This run uses the IHP SG13G2 PDK with a modified .lib file. The gates' delay, capacitance and power values were changed, so the results differ from those of the original IHP SG13G2. The other PDK files (.lef, .gds, wire RC) are unchanged.

<file path="src/rtl/wb_intercon_pkg.sv">
// Shared types and limits for the Wishbone shared-bus interconnect.
// No logic; arbiter state encoding, stall counter width and legal master/slave counts.
package wb_intercon_pkg;

    typedef enum logic [1:0] {
        ARB_IDLE  = 2'd0,
        ARB_OWN   = 2'd1,
        ARB_ABORT = 2'd2
    } arb_state_t;

    localparam int CNT_W  = 16;
    localparam int NM_MIN = 1;
    localparam int NM_MAX = 4;
    localparam int NS_MIN = 1;
    localparam int NS_MAX = 16;

    // Index width that stays at least one bit for single-entry buses.
    function automatic int idx_w(input int n);
        return (n > 1) ? $clog2(n) : 1;
    endfunction

endpackage

</file>
<file path="src/rtl/wb_rr_arb.sv">
// Round-robin master arbiter: grant registered one cycle after load, cleared on clr.
// No backpressure; the last-owner register doubles as the current owner index.
module wb_rr_arb
    import wb_intercon_pkg::*;
#(
    parameter int NM = 2,
    parameter int IW = idx_w(NM)
) (
    input  logic          wb_clk_i,
    input  logic          wb_rstn_i,
    input  logic [NM-1:0] req,
    input  logic          load,
    input  logic          clr,
    output logic [NM-1:0] grant,
    output logic [IW-1:0] owner
);

    logic [IW-1:0] last;
    logic [IW-1:0] pick;
    logic          found;

    // Scan the furthest offset first so the nearest requester after last wins.
    always_comb begin
        pick  = last;
        found = 1'b0;
        for (int k = NM; k >= 1; k--) begin
            for (int i = 0; i < NM; i++) begin
                if (req[i] && (i == (int'(last) + k) % NM)) begin
                    pick  = IW'(i);
                    found = 1'b1;
                end
            end
        end
    end

    always_ff @(posedge wb_clk_i or negedge wb_rstn_i) begin
        if (!wb_rstn_i) begin
            grant <= '0;
            last  <= IW'(NM - 1);
        end else if (load && found) begin
            grant <= NM'(1) << pick;
            last  <= pick;
        end else if (clr) begin
            grant <= '0;
        end
    end

    assign owner = last;

endmodule

</file>
<file path="src/rtl/wb_intercon.sv">
// Shared-bus Wishbone interconnect: round-robin masters, mask/base slave decode, stall timeout.
// Zero added latency once owned (one cycle to win the bus); unmapped and timed-out cycles end in a registered err.
module wb_intercon
    import wb_intercon_pkg::*;
#(
    parameter int               NM       = 2,
    parameter int               NS       = 9,
    parameter logic [NS*32-1:0] SLV_BASE = '0,
    parameter logic [NS*32-1:0] SLV_MASK = '0,
    parameter int               TIMEOUT  = 255
) (
    input  logic             wb_clk_i,
    input  logic             wb_rstn_i,
    input  logic [NM*32-1:0] m_adr_i,
    input  logic [NM*32-1:0] m_dat_i,
    input  logic [NM*4-1:0]  m_sel_i,
    input  logic [NM-1:0]    m_we_i,
    input  logic [NM-1:0]    m_stb_i,
    input  logic [NM-1:0]    m_cyc_i,
    output logic [31:0]      m_dat_o,
    output logic [NM-1:0]    m_ack_o,
    output logic [NM-1:0]    m_err_o,
    output logic [31:0]      s_adr_o,
    output logic [31:0]      s_dat_o,
    output logic [3:0]       s_sel_o,
    output logic             s_we_o,
    output logic [NS-1:0]    s_cyc_o,
    output logic [NS-1:0]    s_stb_o,
    input  logic [NS*32-1:0] s_dat_i,
    input  logic [NS-1:0]    s_ack_i,
    output logic [NM-1:0]    grant_o
);

    localparam int MW = idx_w(NM);
    localparam int SW = idx_w(NS);

    if (NM < NM_MIN || NM > NM_MAX) begin : g_bad_nm
        $error("wb_intercon: NM out of range");
    end
    if (NS < NS_MIN || NS > NS_MAX) begin : g_bad_ns
        $error("wb_intercon: NS out of range");
    end
    if (TIMEOUT < 2 || TIMEOUT > 65535) begin : g_bad_to
        $error("wb_intercon: TIMEOUT out of range");
    end

    arb_state_t       state;
    arb_state_t       state_nxt;
    logic             gnt_load;
    logic             gnt_clr;
    logic [NM-1:0]    grant;
    logic [MW-1:0]    own_idx;
    logic             has_owner;
    logic             own_cyc;
    logic             own_stb;
    logic [SW-1:0]    sel_idx;
    logic             hit;
    logic             bus_act;
    logic             sel_ack;
    logic             stall;
    logic             timeout;
    logic             unmapped;
    logic [CNT_W-1:0] stall_cnt;
    logic [NM-1:0]    err_q;

    wb_rr_arb #(
        .NM (NM),
        .IW (MW)
    ) u_arb (
        .wb_clk_i  (wb_clk_i),
        .wb_rstn_i (wb_rstn_i),
        .req       (m_cyc_i),
        .load      (gnt_load),
        .clr       (gnt_clr),
        .grant     (grant),
        .owner     (own_idx)
    );

    assign has_owner = |grant;
    assign grant_o   = grant;
    assign m_err_o   = err_q;

    always_comb begin
        s_adr_o = '0;
        s_dat_o = '0;
        s_sel_o = '0;
        s_we_o  = 1'b0;
        own_cyc = 1'b0;
        own_stb = 1'b0;
        if (has_owner) begin
            s_adr_o = m_adr_i[32*own_idx +: 32];
            s_dat_o = m_dat_i[32*own_idx +: 32];
            s_sel_o = m_sel_i[4*own_idx +: 4];
            s_we_o  = m_we_i[own_idx];
            own_cyc = m_cyc_i[own_idx];
            own_stb = m_stb_i[own_idx];
        end
    end

    // Descending scan leaves the lowest matching slave index selected.
    always_comb begin
        hit     = 1'b0;
        sel_idx = '0;
        for (int i = NS - 1; i >= 0; i--) begin
            if ((s_adr_o & SLV_MASK[32*i +: 32]) == SLV_BASE[32*i +: 32]) begin
                hit     = has_owner;
                sel_idx = SW'(i);
            end
        end
    end

    assign bus_act  = (state == ARB_OWN) && hit && own_cyc;
    assign sel_ack  = s_ack_i[sel_idx];
    assign stall    = bus_act && own_stb && !sel_ack;
    assign timeout  = stall && ((stall_cnt + CNT_W'(1)) == CNT_W'(TIMEOUT));
    // A pending err already terminates this strobe, so it must not re-arm.
    assign unmapped = (state == ARB_OWN) && has_owner && own_cyc && own_stb && !hit && !(|err_q);
    assign m_dat_o  = hit ? s_dat_i[32*sel_idx +: 32] : 32'h0;

    always_ff @(posedge wb_clk_i or negedge wb_rstn_i) begin
        if (!wb_rstn_i) begin
            state <= ARB_IDLE;
        end else begin
            state <= state_nxt;
        end
    end

    always_comb begin
        state_nxt = state;
        gnt_load  = 1'b0;
        gnt_clr   = 1'b0;
        case (state)
            ARB_IDLE: begin
                if (|m_cyc_i) begin
                    state_nxt = ARB_OWN;
                    gnt_load  = 1'b1;
                end
            end
            ARB_OWN: begin
                if (!own_cyc) begin
                    state_nxt = ARB_IDLE;
                    gnt_clr   = 1'b1;
                end else if (timeout) begin
                    state_nxt = ARB_ABORT;
                end
            end
            ARB_ABORT: begin
                if (!own_cyc) begin
                    state_nxt = ARB_IDLE;
                    gnt_clr   = 1'b1;
                end else if (!own_stb) begin
                    state_nxt = ARB_OWN;
                end
            end
            default: begin
                state_nxt = ARB_IDLE;
                gnt_clr   = 1'b1;
            end
        endcase
    end

    always_comb begin
        s_cyc_o = '0;
        s_stb_o = '0;
        m_ack_o = '0;
        if (bus_act) begin
            s_cyc_o[sel_idx] = 1'b1;
            s_stb_o[sel_idx] = own_stb;
            if (own_stb && sel_ack) begin
                m_ack_o = grant;
            end
        end
    end

    // Counter only runs on acked-less strobes in OWN; every other case clears it.
    always_ff @(posedge wb_clk_i or negedge wb_rstn_i) begin
        if (!wb_rstn_i) begin
            stall_cnt <= '0;
            err_q     <= '0;
        end else begin
            err_q <= (timeout || unmapped) ? grant : '0;
            if (stall && !timeout) begin
                stall_cnt <= stall_cnt + CNT_W'(1);
            end else begin
                stall_cnt <= '0;
            end
        end
    end

endmodule

</file>
<file path="config.mk">
export PLATFORM = ihp-sg13g2
export DESIGN_NAME = wb_intercon
export DESIGN_NICKNAME = d
export VERILOG_FILES = /design/src/rtl/wb_intercon_pkg.sv /design/src/rtl/wb_rr_arb.sv /design/src/rtl/wb_intercon.sv
export SDC_FILE = /design/constraint.sdc
export NUM_CORES = 1
export LEC_CHECK = 0
export ABC_AREA = 0
export BUFFER_PORTS_ARGS = -buffer_cell sg13g2_buf_2
export CAP_MARGIN = 0
export CORE_AREA = 30 30 165 168
export DETAILED_ROUTE_END_ITERATION = 10
export DIE_AREA = 0 0 195 198
export GPL_ROUTABILITY_DRIVEN = 1
export LIB_FILES = /design/modified/sg13g2_stdcell_typ_1p20V_25C.lib
export PLACE_DENSITY = 0.75
export SLEW_MARGIN = 0
export SYNTH_ARGS = -nofsm -noshare
export SYNTH_HDL_FRONTEND = slang
export SYNTH_SLANG_ARGS = --single-unit
</file>
<file path="constraint.sdc">
create_clock -name wb_clk_i -period 3.41 [get_ports wb_clk_i]
set_input_delay 0.682 -clock wb_clk_i [delete_from_list [all_inputs] [get_ports wb_clk_i]]
set_output_delay 0.682 -clock wb_clk_i [all_outputs]
set_load 0.05 [all_outputs]
</file>
<file path="ihp-sg13g2_excerpts/config.mk">
# From ihp-sg13g2/config.mk (excerpt)
# The design's config.mk overrides what is set with ?=.
export DONT_USE_CELLS += \
sg13g2_lgcp_1 \
sg13g2_sighold \
sg13g2_slgcp_1 \
sg13g2_dfrbp_2
export IO_PLACER_V ?= Metal2
export IO_PLACER_H ?= Metal3
export MIN_ROUTING_LAYER    ?= Metal2
export MAX_ROUTING_LAYER    ?= Metal5
</file>
<file path="ihp-sg13g2_excerpts/tech.lef">
# From ihp-sg13g2/lef/sg13g2_tech.lef (excerpt)
LAYER Metal2
  TYPE ROUTING ;
  DIRECTION VERTICAL ;
  PITCH 0.48 ;
  WIDTH 0.20 ;
END Metal2
LAYER Metal3
  TYPE ROUTING ;
  DIRECTION HORIZONTAL ;
  PITCH 0.42 ;
  WIDTH 0.20 ;
END Metal3
LAYER Metal4
  TYPE ROUTING ;
  DIRECTION VERTICAL ;
  PITCH 0.48 ;
  WIDTH 0.20 ;
END Metal4
LAYER Metal5
  TYPE ROUTING ;
  DIRECTION HORIZONTAL ;
  PITCH 0.42 ;
  WIDTH 0.20 ;
END Metal5
# From ihp-sg13g2/lef/sg13g2_stdcell.lef (excerpt)
SITE CoreSite
  CLASS CORE ;
  SIZE 0.48 BY 3.78 ;
END CoreSite
</file>
<file path="ihp-sg13g2_excerpts/setRC.tcl">
# From ihp-sg13g2/setRC.tcl (excerpt)
# Resistance in kohm and capacitance in pF, per um of wire. Final timing uses extracted values instead.
set_layer_rc -layer Metal2 -resistance 2.53519E-03 -capacitance 1.69121E-04
set_layer_rc -layer Metal3 -resistance 1.54329E-03 -capacitance 1.82832E-04
set_layer_rc -layer Metal4 -resistance 6.31424E-04 -capacitance 1.66454E-04
set_layer_rc -layer Metal5 -resistance 6.84051E-04 -capacitance 8.57431E-05
set_wire_rc -signal -resistance 2.07259E-03 -capacitance 1.73072E-04
set_wire_rc -clock -resistance 2.48603E-03 -capacitance 1.44812E-04
</file>
<file path="ihp-sg13g2_excerpts/modified/cells.lib">
/* modified .lib: these are not the original PDK's values */
/* Excerpt of the modified library that the flow read. Cells: for some kinds of gate, the type with
   the most instances after synthesis of the first run. It also covers part of the worst setup path
   after layout of the first run. Delay tables are given for some arcs of that path, cut to the rows
   and columns near its slews and loads. Further tables are examples, with their first few index
   points only. Other cells, attributes and tables are omitted. */
/* /design/modified/sg13g2_stdcell_typ_1p20V_25C.lib (modified) */
library (sg13g2_stdcell_typ_1p20V_25C) {
  delay_model : table_lookup;
  capacitive_load_unit (1,pf);
  leakage_power_unit : "1pW";
  time_unit : "1ns";
  voltage_unit : "1V";
  nom_voltage : 1.2;
  power_lut_template (POWER_7x7ds1) {
    variable_1 : input_transition_time;
    variable_2 : total_output_net_capacitance;
  }
  lu_table_template (TIMING_DELAY_7x7ds1) {
    variable_1 : input_net_transition;
    variable_2 : total_output_net_capacitance;
  }
  power_lut_template (passive_POWER_7x1ds1) {
    variable_1 : input_transition_time;
  }
  cell (sg13g2_a21oi_1) {
    area : 9.072;
    cell_leakage_power : 101.885;
    pin (Y) {
      direction : "output";
      function : "!((A1*A2)+B1)";
      max_capacitance : 0.3;
      timing () {
        related_pin : "A2";
        timing_sense : negative_unate;
        timing_type : combinational;
        cell_rise (TIMING_DELAY_7x7ds1) {
          index_1 ("0.0186, 0.0966");
          index_2 ("0.001, 0.0234");
          values ( \
            "0.0395608, 0.134245", \
            "0.0598496, 0.158139" \
          );
        }
      }
      internal_power () {
        related_pin : "B1";
        rise_power (POWER_7x7ds1) {
          index_1 ("0.0186, 0.0966");
          index_2 ("0.001, 0.0234, 0.039");
          values ( \
            "0.00224888, 0.00269757, 0.00265618", \
            "0.00218927, 0.00244801, 0.00249617" \
          );
        }
      }
    }
    pin (A1) {
      direction : "input";
      capacitance : 0.00289336;
    }
    pin (A2) {
      direction : "input";
      capacitance : 0.00292751;
    }
    pin (B1) {
      direction : "input";
      capacitance : 0.00276316;
    }
  }
  cell (sg13g2_and2_1) {
    area : 9.072;
    cell_leakage_power : 149.995;
    pin (X) {
      direction : "output";
      function : "(A*B)";
      max_capacitance : 0.3;
    }
    pin (A) {
      direction : "input";
      capacitance : 0.00254256;
    }
    pin (B) {
      direction : "input";
      capacitance : 0.00253612;
    }
  }
  cell (sg13g2_and3_1) {
    area : 12.7008;
    pin (X) {
      direction : "output";
      function : "(A*B*C)";
      max_capacitance : 0.3;
      timing () {
        related_pin : "C";
        timing_sense : positive_unate;
        timing_type : combinational;
        cell_rise (TIMING_DELAY_7x7ds1) {
          index_1 ("0.0186, 0.0966, 0.174");
          index_2 ("0.001, 0.0234");
          values ( \
            "0.0988474, 0.171191", \
            "0.12672, 0.199691", \
            "0.146668, 0.221038" \
          );
        }
      }
    }
    pin (A) {
      direction : "input";
      capacitance : 0.00253572;
    }
    pin (B) {
      direction : "input";
      capacitance : 0.00251441;
    }
    pin (C) {
      direction : "input";
      capacitance : 0.00252248;
    }
  }
  cell (sg13g2_buf_1) {
    area : 7.2576;
    cell_leakage_power : 120.246;
    pin (X) {
      direction : "output";
      function : "A";
      max_capacitance : 0.3;
    }
    pin (A) {
      direction : "input";
      capacitance : 0.00289714;
    }
  }
  cell (sg13g2_buf_2) {
    area : 9.072;
    pin (X) {
      direction : "output";
      function : "A";
      max_capacitance : 0.6;
      timing () {
        related_pin : "A";
        timing_sense : positive_unate;
        timing_type : combinational;
        cell_rise (TIMING_DELAY_7x7ds1) {
          index_1 ("0.0186, 0.0966, 0.174");
          index_2 ("0.001, 0.0468, 0.078, 0.1296");
          values ( \
            "0.0527042, 0.11863, 0.159769, 0.227403", \
            "0.0878979, 0.15484, 0.195934, 0.263521", \
            "0.110669, 0.179003, 0.22016, 0.287831" \
          );
        }
      }
    }
    pin (A) {
      direction : "input";
      capacitance : 0.00335265;
    }
  }
  cell (sg13g2_dfrbpq_1) {
    area : 48.9888;
    cell_leakage_power : 536.042;
    pin (Q) {
      direction : "output";
      function : "IQ";
      max_capacitance : 0.3;
      timing () {
        related_pin : "CLK";
        timing_sense : non_unate;
        timing_type : rising_edge;
        cell_rise (TIMING_DELAY_7x7ds1) {
          index_1 ("0.0186, 0.0966, 0.174");
          index_2 ("0.001, 0.0234, 0.039");
          values ( \
            "0.107855, 0.152874, 0.182762", \
            "0.133779, 0.179194, 0.209162", \
            "0.151491, 0.196822, 0.226783" \
          );
        }
      }
    }
    pin (CLK) {
      direction : "input";
      capacitance : 0.00315744;
      internal_power () {
        rise_power (passive_POWER_7x1ds1) {
          index_1 ("0.0186, 0.0966");
          values ( \
            "0.00994212, 0.00959445" \
          );
        }
      }
    }
    pin (D) {
      direction : "input";
      capacitance : 0.00161837;
    }
    pin (RESET_B) {
      direction : "input";
      capacitance : 0.00579879;
    }
    ff (IQ,IQN) {
      clear : "RESET_B'";
      clocked_on : "CLK";
      next_state : "D";
    }
  }
  cell (sg13g2_inv_1) {
    area : 5.4432;
    cell_leakage_power : 58.593;
    pin (Y) {
      direction : "output";
      function : "!(A)";
      max_capacitance : 0.3;
      timing () {
        related_pin : "A";
        timing_sense : negative_unate;
        timing_type : combinational;
        cell_rise (TIMING_DELAY_7x7ds1) {
          index_1 ("0.0186, 0.0966");
          index_2 ("0.001, 0.0234, 0.039");
          values ( \
            "0.0203591, 0.0840479, 0.126856", \
            "0.0394351, 0.126105, 0.170619" \
          );
        }
      }
    }
    pin (A) {
      direction : "input";
      capacitance : 0.00272408;
    }
  }
  cell (sg13g2_mux2_1) {
    area : 18.144;
    cell_leakage_power : 199.535;
    pin (X) {
      direction : "output";
      function : "(!S*A0)+(S*A1)";
      max_capacitance : 0.3;
      timing () {
        related_pin : "A0";
        timing_sense : positive_unate;
        timing_type : combinational;
        cell_rise (TIMING_DELAY_7x7ds1) {
          index_1 ("0.0186, 0.0966, 0.174");
          index_2 ("0.001, 0.0234");
          values ( \
            "0.0482127, 0.0913093", \
            "0.0698852, 0.113185", \
            "0.0846331, 0.128478" \
          );
        }
      }
    }
    pin (A0) {
      direction : "input";
      capacitance : 0.00278055;
    }
    pin (A1) {
      direction : "input";
      capacitance : 0.00288461;
    }
    pin (S) {
      direction : "input";
      capacitance : 0.00505031;
    }
  }
  cell (sg13g2_nand2_1) {
    area : 7.2576;
    cell_leakage_power : 47.1224;
    pin (Y) {
      direction : "output";
      function : "!(A*B)";
      max_capacitance : 0.3;
      internal_power () {
        related_pin : "B";
        rise_power (POWER_7x7ds1) {
          index_1 ("0.0186, 0.0966, 0.174");
          index_2 ("0.001, 0.0234");
          values ( \
            "0.0020716, 0.00222829", \
            "0.00190959, 0.00208372", \
            "0.00203314, 0.00201823" \
          );
        }
      }
    }
    pin (A) {
      direction : "input";
      capacitance : 0.0026262;
    }
    pin (B) {
      direction : "input";
      capacitance : 0.00271009;
    }
  }
  cell (sg13g2_nand2b_1) {
    area : 9.072;
    pin (Y) {
      direction : "output";
      function : "!(!A_N*B)";
      max_capacitance : 0.3;
      timing () {
        related_pin : "B";
        timing_sense : negative_unate;
        timing_type : combinational;
        cell_fall (TIMING_DELAY_7x7ds1) {
          index_1 ("0.0186, 0.0966");
          index_2 ("0.001, 0.0234");
          values ( \
            "0.0389911, 0.136481", \
            "0.0630042, 0.173005" \
          );
        }
      }
    }
    pin (A_N) {
      direction : "input";
      capacitance : 0.00204038;
    }
    pin (B) {
      direction : "input";
      capacitance : 0.00275309;
    }
  }
  cell (sg13g2_nand3_1) {
    area : 9.072;
    pin (Y) {
      direction : "output";
      function : "!(A*B*C)";
      max_capacitance : 0.3;
      timing () {
        related_pin : "C";
        timing_sense : negative_unate;
        timing_type : combinational;
        cell_fall (TIMING_DELAY_7x7ds1) {
          index_1 ("0.0186, 0.0966, 0.174");
          index_2 ("0.001, 0.0234");
          values ( \
            "0.0588656, 0.198288", \
            "0.0853797, 0.230476", \
            "0.102886, 0.257688" \
          );
        }
      }
    }
    pin (A) {
      direction : "input";
      capacitance : 0.00262059;
    }
    pin (B) {
      direction : "input";
      capacitance : 0.00273864;
    }
    pin (C) {
      direction : "input";
      capacitance : 0.00271104;
    }
  }
  cell (sg13g2_nor2_1) {
    area : 7.2576;
    pin (Y) {
      direction : "output";
      function : "!(A+B)";
      max_capacitance : 0.3;
      timing () {
        related_pin : "A";
        timing_sense : negative_unate;
        timing_type : combinational;
        cell_rise (TIMING_DELAY_7x7ds1) {
          index_1 ("0.0966, 0.174");
          index_2 ("0.001, 0.0234, 0.039");
          values ( \
            "0.07414, 0.230565, 0.332357", \
            "0.0886688, 0.261251, 0.364341" \
          );
        }
      }
    }
    pin (A) {
      direction : "input";
      capacitance : 0.00310149;
    }
    pin (B) {
      direction : "input";
      capacitance : 0.00297744;
    }
  }
  cell (sg13g2_nor3_1) {
    area : 9.072;
    cell_leakage_power : 97.9366;
    pin (Y) {
      direction : "output";
      function : "!(A+B+C)";
      max_capacitance : 0.3;
    }
    pin (A) {
      direction : "input";
      capacitance : 0.0030712;
    }
    pin (B) {
      direction : "input";
      capacitance : 0.00308271;
    }
    pin (C) {
      direction : "input";
      capacitance : 0.00295674;
    }
  }
  cell (sg13g2_o21ai_1) {
    area : 9.072;
    cell_leakage_power : 75.984;
    pin (Y) {
      direction : "output";
      function : "!((A1+A2)*B1)";
      max_capacitance : 0.3;
      timing () {
        related_pin : "A1";
        timing_sense : negative_unate;
        timing_type : combinational;
        cell_rise (TIMING_DELAY_7x7ds1) {
          index_1 ("0.0186, 0.0966, 0.174");
          index_2 ("0.001, 0.0234, 0.039");
          values ( \
            "0.0621626, 0.207973, 0.307815", \
            "0.0886739, 0.23811, 0.338215", \
            "0.105912, 0.263901, 0.364373" \
          );
        }
      }
    }
    pin (A1) {
      direction : "input";
      capacitance : 0.00300068;
    }
    pin (A2) {
      direction : "input";
      capacitance : 0.00297313;
    }
    pin (B1) {
      direction : "input";
      capacitance : 0.00285657;
    }
  }
  cell (sg13g2_or2_1) {
    area : 9.072;
    cell_leakage_power : 112.597;
    pin (X) {
      direction : "output";
      function : "(A+B)";
      max_capacitance : 0.3;
      timing () {
        related_pin : "A";
        timing_sense : positive_unate;
        timing_type : combinational;
        cell_rise (TIMING_DELAY_7x7ds1) {
          index_1 ("0.0186, 0.0966, 0.174");
          index_2 ("0.001, 0.0234, 0.039");
          values ( \
            "0.0535484, 0.116224, 0.157485", \
            "0.0888539, 0.152027, 0.193338", \
            "0.111622, 0.175621, 0.216894" \
          );
        }
      }
    }
    pin (A) {
      direction : "input";
      capacitance : 0.00222187;
    }
    pin (B) {
      direction : "input";
      capacitance : 0.00206741;
    }
  }
  cell (sg13g2_tielo) {
    area : 7.2576;
    cell_leakage_power : 40.4936;
    pin (L_LO) {
      direction : "output";
      function : "0";
    }
  }
  cell (sg13g2_xor2_1) {
    area : 14.5152;
    cell_leakage_power : 123.827;
    pin (X) {
      direction : "output";
      function : "(A^B)";
      max_capacitance : 0.3;
      timing () {
        related_pin : "A";
        timing_sense : non_unate;
        timing_type : combinational;
        cell_rise (TIMING_DELAY_7x7ds1) {
          index_1 ("0.0186, 0.0966");
          index_2 ("0.001, 0.0234");
          values ( \
            "0.0440446, 0.143", \
            "0.0655047, 0.167825" \
          );
        }
      }
    }
    pin (A) {
      direction : "input";
      capacitance : 0.00637725;
    }
    pin (B) {
      direction : "input";
      capacitance : 0.00570053;
    }
  }
}
</file>
Results with the modified .lib:
## Word-level counts from Yosys, hierarchy flattened

Index checks and enable logic that the tools add are counted.

- Register bits: 23
- Input port bits: 441
- Output and inout bits: 125
- Word-level logic and storage cells: 90

- Add/subtract/negate cells: 3
- $lt $le $gt $ge: 1
- Eq/ne operators: 8
- Shifts and indexed selects: 4
- Multiplexer cells: 39
- Bitwise gates (word level): 2
- Reduce and logical (&&, ||, !) cells: 28

Operators with widths:

| kind | number |
|---|---|
| $shiftx A64 B7 Y32 | 2 |
| $mux W32 | 3 |
| $logic_not A32 Y1 | 2 |
| $mux W1 | 22 |
| $mux W2 | 10 |
| $add A16 B1 Y16 const B | 1 |
| $eq A16 B8 Y1 const B | 1 |
| $mux W16 | 1 |
| $logic_and A1 B1 Y1 | 14 |
| $reduce_or A2 Y1 | 4 |
| $shiftx A8 B4 Y4 | 1 |
| $ne A3 B3 Y1 const B | 2 |
| $pmux W2 S3 | 1 |
| $eq A2 B2 Y1 const A | 2 |
| $logic_not A1 Y1 | 4 |
| $mux W4 | 1 |
| $reduce_and A3 Y1 | 1 |
| $add A1 B1 Y1 const B | 2 |
| $and A1 B1 Y1 const A | 2 |
| $eq A2 B1 Y1 const B | 1 |
| $eq A2 B2 Y1 const B | 1 |
| $logic_not A2 Y1 | 1 |
| $lt A1 B2 Y1 const B | 1 |
| $ne A2 B2 Y1 const B | 1 |
| 4 further kinds | 4 |

## Depth between registers and ports, before layout

Gate-level depths: netlist of the first run.

- Word-level depth: 10
- Gate-level depth with buffers: 8
- Mapped depth without buffers: 6

## Hierarchy

A second synthesis of the first run with hierarchy kept.

- Cells, all modules: 415
- Area total of the unflattened synthesis: 4590.4 sq um

Modules (own cells, without submodules):

| module | instances | cells each | area an instance (sq um) | seq. area each (sq um) |
|---|---|---|---|---|
| wb_intercon | 1 | 400 | 4340.0 | 979.8 |
| wb_rr_arb | 1 | 15 | 250.4 | 147.0 |

## Least setup slack after synthesis of the first run

No wires, ideal clock.

- Path type: input to output
- Start point: input m_cyc_i[1]
- End point: output m_ack_o[0]
- Arrival time: 1.773 ns
- Data required time: 2.728 ns
- Setup slack: 0.955 ns
- Stages on the path: 5
- Path buffers: 0
- Cells stage by stage: nand2b_1 > a21oi_1 > nand3_1 > nor2_1 > and3_1

- Word-level cells in the longest chain between the ends: 5

Ends and longest elaborated chain:

| what | RTL line | text |
|---|---|---|
| from (decl) | wb_intercon.sv:19 | `input logic [NM-1:0] m_cyc_i,` |
| $mux W1 (implied by the code) (2 in a row) | wb_intercon.sv:95 | `own_cyc = m_cyc_i[own_idx];` |
| $mux W1 | wb_intercon.sv:90 | `if (has_owner) begin` |
| $logic_and A1 B1 Y1 | wb_intercon.sv:112 | `assign bus_act = (state == ARB_OWN) && hit && own_cyc;` |
| $mux W2 | wb_intercon.sv:166 | `if (bus_act) begin` |
| to (decl) | wb_intercon.sv:21 | `output logic [NM-1:0] m_ack_o,` |

Every way passes these cells. The select of a mux whose other input is x is not followed.

## Final worst setup path of the first run

- Start point: input m_cyc_i[1]
- End point: output m_ack_o[1]

The elaborated chain is that of the path after synthesis.

## The excerpt's cells in the synthesized netlist of the first run

Cells by type:

| library cell | number | area of all instances (sq um) |
|---|---|---|
| nand2_1 | 78 | 566.1 |
| a21oi_1 | 71 | 644.1 |
| nand2b_1 | 71 | 644.1 |
| buf_1 | 44 | 319.3 |
| and2_1 | 34 | 308.4 |
| dfrbpq_1 | 23 | 1126.7 |
| nor3_1 | 16 | 145.2 |
| xor2_1 | 11 | 159.7 |
| nand3_1 | 10 | 90.7 |
| nor2_1 | 7 | 50.8 |
| and3_1 | 4 | 50.8 |
| o21ai_1 | 3 | 27.2 |
| or2_1 | 3 | 27.2 |
| inv_1 | 3 | 16.3 |
| buf_2 | 2 | 18.1 |
| mux2_1 | 1 | 18.1 |
| tielo | 1 | 7.3 |
| other types (12) | 31 | 402.7 |
| total | 413 | 4623.0 |

## Worst setup path after layout of the first run, arc by arc

With extracted wires. A load is pins plus wire; the timer also models wire resistance, so a delay can differ from the table's value at that load.

- Path type: input to output
- Input arrival: 0.6820 ns

Arcs:

| library cell | timing arc | transitions | input wire delay (ns) | input transition (ns) | fanout | output load (pF) | cell delay (ns) | output arrival (ns) |
|---|---|---|---|---|---|---|---|---|
| buf_2 | A -> X | rise -> rise | 0.0005 | 0.0009 | 4 | 0.0167 | 0.0672 | 0.7497 |
| nand2b_1 | B -> Y | rise -> fall | 0.0001 | 0.0409 | 1 | 0.0033 | 0.0564 | 0.8062 |
| a21oi_1 | A2 -> Y | fall -> rise | 0.0000 | 0.0371 | 4 | 0.0163 | 0.1094 | 0.9157 |
| nand3_1 | C -> Y | rise -> fall | 0.0002 | 0.1222 | 4 | 0.0161 | 0.1908 | 1.1068 |
| nor2_1 | A -> Y | fall -> rise | 0.0001 | 0.1598 | 3 | 0.0114 | 0.1650 | 1.2719 |
| and3_1 | C -> X | rise -> rise | 0.0001 | 0.1363 | 1 | 0.0046 | 0.1490 | 1.4209 |
| buf_2 | A -> X | rise -> rise | 0.0000 | 0.0371 | 1 | 0.0541 | 0.1363 | 1.5572 |

- Arrival time: 1.5581 ns
- Data required time: 2.7280 ns
- Setup slack: 1.1699 ns

Results with the modified .lib:
==> flow_summary.ini, run 1 <==
[global_routing]
antenna_found_initial = 0
grt_util_all_layers_pct = 7.62
grt_pass1_vias = 3633
grt_max_degree = 9
overflow = 0
grt_pass1_wl_mm = 31.2

[final_layout]
final_cells = 716
regArea_um2 = 1130
multi_input_area_um2 = 3110
n_antenna_cell = 0
syn_to_final_growth_pct = 59.1
drive_gt1_share_pct = 41.3
layout.nets = 1158
nFillCells = 1268

[synthesis]
syn_area_per_cell_um2 = 11.2
synth_area_leaders = dfrbpq_1, a21oi_1, nand2b_1
synth_top_area_share_pct = 24.4
synth_cells = 413
ys_seq_area_share_pct = 24.4
synthDistinctLibCells = 29
synth-seq-cells = 23
synthesis.area_um2 = 4620
synth.largest_area_cell = dfrbpq_1
yosysWarnings = 1
synth-main-ff-cell = dfrbpq_1

[floorplan]
core_region_area_um2 = 18300
die_w_um = 195
start_util_pct = 25.3
num_tap_cells = 0
chipHeight_um = 198
ios = 566
dieArea_um2 = 38600
rows = 36

[worst_setup_path]
r2r-end = stall_cnt[6]
r2r_slack_ns = 1.93
required_ns = 2.73
critical_path.top_delay_family = simple AND/OR/NAND/NOR gates
worst_ep_arrival_time_ns = 1.56
cpMostUsedCell = buf_2
worst-path-buf-inv = 2
r2r_start = stall_cnt[5]
cp-end-kind = primary output
cp_max_fo = 4
critPathKind = in -> out
reg2regPathDepth = 7
critPathSlowestCell = nand3_1
crit_path_max_incr_delay_ns = 0.19
startpoint_type = primary input
path_cells = buf_2, nand2b_1, a21oi_1, nand3_1, nor2_1, and3_1, buf_2

[min_path]
hp-class = reg -> reg
holdPathStages = 1
holdPathEnd = m_err_o[0]
hp-start = u_arb.grant[0]

[sta]
fmax_mhz = 446
worst_hold_slack_ns = 0.250
period_share_pct = 65.7
finalHoldViolCount = 0
finClkSkew_ns = 0.00332
setup_viol = 0
drv_slew = 0
tightest_slew_ns = 0.373
fin_crit_ns = 2.24
rsz0062_at_grt = false
fanout_violations = 0
final.setup.tns_ns = 0
slew_headroom_pct = 85.1

[cts]
cts_sinks = 23
tritoncts = built
htreeDepth = 2
cts_setup_buffers = 0
clk_pin_slew_ns = 0.04
cts_buffer_depth = 2
clock-root-buffer = buf_4
clk_latency_ns = 0.19
ctsHoldBuffers = 0
numCtsBuffers = 5
cts_resized = 0

[power]
p_leak_nw = 528
p_seq_share_pct = 13.2
p_per_area_nw_per_um2 = 392
combPwrFrac_pct = 81.4
total_power_mw = 2.88
switching_share_pct = 55.1
vdd_drop_max_mv = 7.35
switching_power_mw = 1.59
intPower_mw = 1.29
clkPwrFrac_pct = 5.4

[routing]
post_drt_wl_per_cell_um = 32.1
drt_iter0_drc = 195
dr.pass1.iters = 4
vias = 3601
dr_wl_metal3_mm = 10.1
wl_metal4_um = 431
via_per_inst = 5.03
routed_wl_mm = 23.0
metal2_length_mm = 12.4
detail-route-antenna-nets = 0
drc = 0

[place]
dp_hpwl_mm = 20.9
place.gp.congestion = 0.653
dpl.cell_count = 710
portBuffers = 285

[status]
status = complete, no violations

[flow_run]
drv_cap = 0
[layout by cell type, fill, tap and decap left out, drive strengths merged]
master,synthesis,routed
nand2b,71,71
nor2b,3,3
a21o,2,2
nand4,6,6
nor3,18,18
nand2,79,79
mux2,1,1
a22oi,2,2
buf,47,335
xor2,11,11
and4,2,2
or2,3,3
and2,34,34
and3,4,4
nand3,10,10
o21ai,3,3
xnor2,6,6
dfrbpq,23,23
nor4,5,5
nor2,7,7
tielo,1,16
inv,3,3
a21oi,72,72
[worst max path at each step]
stage                   startpoint  cells past startpoint  slack [ns]          end
global route        u_arb.grant[1]                      7        0.95  s_dat_o[30]
global placement        m_cyc_i[1]                      7        1.16   m_ack_o[1]
finish                  m_cyc_i[1]                      7        1.17   m_ack_o[1]
floorplan               m_cyc_i[1]                      5        0.96   m_ack_o[0]
detailed placement      m_cyc_i[1]                      7        1.14   m_ack_o[0]
CTS                 u_arb.grant[0]                      7        1.07  s_dat_o[30]
[through the flow]
step	instance area, um2	util, %	worst slack (ns)
after floorplan	4730	-	0.955
after global placement	7280	39.8	1.16
after detailed placement	7280	39.8	1.14
after CTS	7360	40.2	1.07
after global routing	7360	40.2	0.948
final	7360	40.2	1.17
[Yosys cell counts (3+ instances only)]
library cell,number
nand2_1,78
and3_1,4
dfrbpq_1,23
or2_1,3
a21oi_1,71
xor2_1,11
nand3_1,10
nor4_1,4
nand4_1,6
nor3_1,16
buf_1,44
o21ai_1,3
and2_1,34
inv_1,3
xnor2_1,6
nor2_1,7
nand2b_1,71
nor2b_1,3
[flip-flops by register name, summed over array words and instances, names as in the netlist]
| register | count |
|---|---|
| stall_cnt | 16 |
| m_err_o | 2 |
| state | 2 |
| u_arb.grant | 2 |
| u_arb.owner | 1 |
[power by group through the flow]
stage	Sequential, mW	Clock, mW	Combinational, mW
after CTS	0.382	0.157	2.37
after floorplan	0.387	0	1.49
final	0.380	0.155	2.35
after global routing	0.385	0.167	2.49
after global placement	0.386	0	2.35
after detailed placement	0.386	0	2.36
[cell families after synthesis]
logic type / after synthesis / synth area share, %
simple gates: 242 / 45.7
flops: 23 / 24.4
xor+xnor: 17 / 5.34
mux: 1 / 0.392
other cells: 1 / 0.157
buf+inv: 50 / 8.16
compound gates: 79 / 15.9
[final cells by class]
cell class                 instances  area share, %
sequential                        23           15.3
timing repair buffer             329           39.5
tie                               16           1.58
multi-input combinational        339           42.3
clock buffer                       6           1.11
inverter                           3          0.222
[layer usage]
layer	up-vias	track usage, %	share of wire, %
Metal3	67	11.9	44
Metal2	1586	19.4	54
Metal1	1948	-	-
Metal5	-	0	0
Metal4	0	0.126	1.9
Note: power is estimated with default switching activity, not from simulation.
==> run 2: changes to the inputs <==
Clock period 3.41 ns to 2.25 ns, I/O delays scaled along.
Results with the modified .lib:
==> flow_summary.ini, run 2 (synthesis gave the netlist of run 1 again) <==
[status]
status = complete, no violations

[global_routing]
grt_pass1_wl_mm = 30.9
grt_pass1_vias = 3537
overflow = 0
grt_max_degree = 9
antenna_found_initial = 0
grt_util_all_layers_pct = 7.54

[worst_setup_path]
worst-path-buf-inv = 6
critical_path.top_delay_family = buffers and inverters
reg2regPathDepth = 7
critPathSlowestCell = dfrbpq_1
cp_max_fo = 8
critPathKind = reg -> out
path_cells = buf_1, buf_2, buf_2, buf_1, buf_1, nand2b_1, a21oi_1, buf_2
crit_path_max_incr_delay_ns = 0.19
cp-end-kind = primary output
startpoint_type = flop
required_ns = 1.80
worst_ep_arrival_time_ns = 1.35
crit_cells = 8

[floorplan]
dieArea_um2 = 38600
num_tap_cells = 0
rows = 36
start_util_pct = 25.3
die_w_um = 195
chipHeight_um = 198
ios = 566
core_region_area_um2 = 18300

[sta]
tightest_slew_ns = 0.296
rsz0062_at_grt = false
fmax_mhz = 557
period_share_pct = 79.9
final.setup.tns_ns = 0
fin_crit_ns = 1.80
setup_viol = 0
drv_slew = 0
finalHoldViolCount = 0
finClkSkew_ns = 0.00210
fanout_violations = 0
slew_headroom_pct = 88.2
worst_hold_slack_ns = 0.248

[place]
place.gp.congestion = 0.650
dp_hpwl_mm = 20.9
portBuffers = 285

[routing]
post_drt_wl_per_cell_um = 32.1
metal2_length_mm = 11.9
drc = 0
drt_iter0_drc = 169
dr.pass1.iters = 4
via_per_inst = 5.20
vias = 3716
wl_metal4_um = 893
detail-route-antenna-nets = 0
dr_wl_metal3_mm = 10.2
routed_wl_mm = 22.9

[cts]
clock-root-buffer = buf_4
ctsHoldBuffers = 0
htreeDepth = 2
cts_setup_buffers = 0
tritoncts = built
clk_latency_ns = 0.18
cts_resized = 0
cts_sinks = 23
cts_buffer_depth = 2
numCtsBuffers = 5
clk_pin_slew_ns = 0.04

[flow_run]
drv_cap = 0

[min_path]
holdPathStages = 1
hp-class = reg -> reg

[final_layout]
n_antenna_cell = 0
drive_gt1_share_pct = 41.7
layout.nets = 1157
top_register = stall_cnt
layout_common_cells = buf_2, nand2_1, nand2b_1, a21oi_1, buf_1
largest_register_ffs = 16
layout_commonest_cell = buf_2
syn_to_final_growth_pct = 59.1

[power]
p_per_area_nw_per_um2 = 593
p_leak_nw = 529
vdd_drop_max_mv = 14.2
run 2: changes by cell type in the layout (fill, tap and decap cells not counted), sizes merged:
cell | before | now
buf | 335 | 334
run 2: area by class of cell:
class	count	area, um2
fillers	1259	10900
tie cells	16	116
inverters	3	16.3
flip-flops and latches	23	1130
repair buffers	328	2900
clock buffers	6	81.6
multi-input cells	339	3110
run 2: layer usage:
metal,vias to the layer above,track usage [%],share of wire (%)
Metal5,-,0,0
Metal4,0,0,3.9
Metal3,96,11.9,44
Metal2,1676,19.1,52
Metal1,1944,-,-
run 2: final timing paths:
kind | startpoint | to | slack (ns)
max in group asynchronous | wb_rstn_i | u_arb.grant[0] | 1.49
worst max register to register | stall_cnt[5] | stall_cnt[3] | 0.76
worst max-delay path | u_arb.owner | s_dat_o[20] | 0.45
worst min-delay path | u_arb.grant[1] | m_err_o[1] | 0.25
worst min register to register | u_arb.grant[1] | m_err_o[1] | 0.25
min in group asynchronous | wb_rstn_i | state[0] | 0.49
run 2: stage by stage:
stage | cells | setup WS [ns] | area, um2 | utilization, % | total power [mW]
final | 715 | 0.453 | 7350 | 40.2 | 4.36
after global routing | 715 | 0.273 | 7350 | 40.2 | 4.60
after CTS | 715 | 0.416 | 7350 | 40.2 | 4.39
after detailed placement | 709 | 0.460 | 7270 | 39.8 | 4.16
after global placement | 709 | 0.462 | 7270 | 39.8 | 4.15
after floorplan | 428 | 0.259 | 4730 | - | 2.85
run 2: report_power, final:
group | internal [mW] | switching [mW]
Clock | 0.136 | 0.0904
Combinational | 1.28 | 2.28
Sequential | 0.539 | 0.0360
Total | 1.96 | 2.40
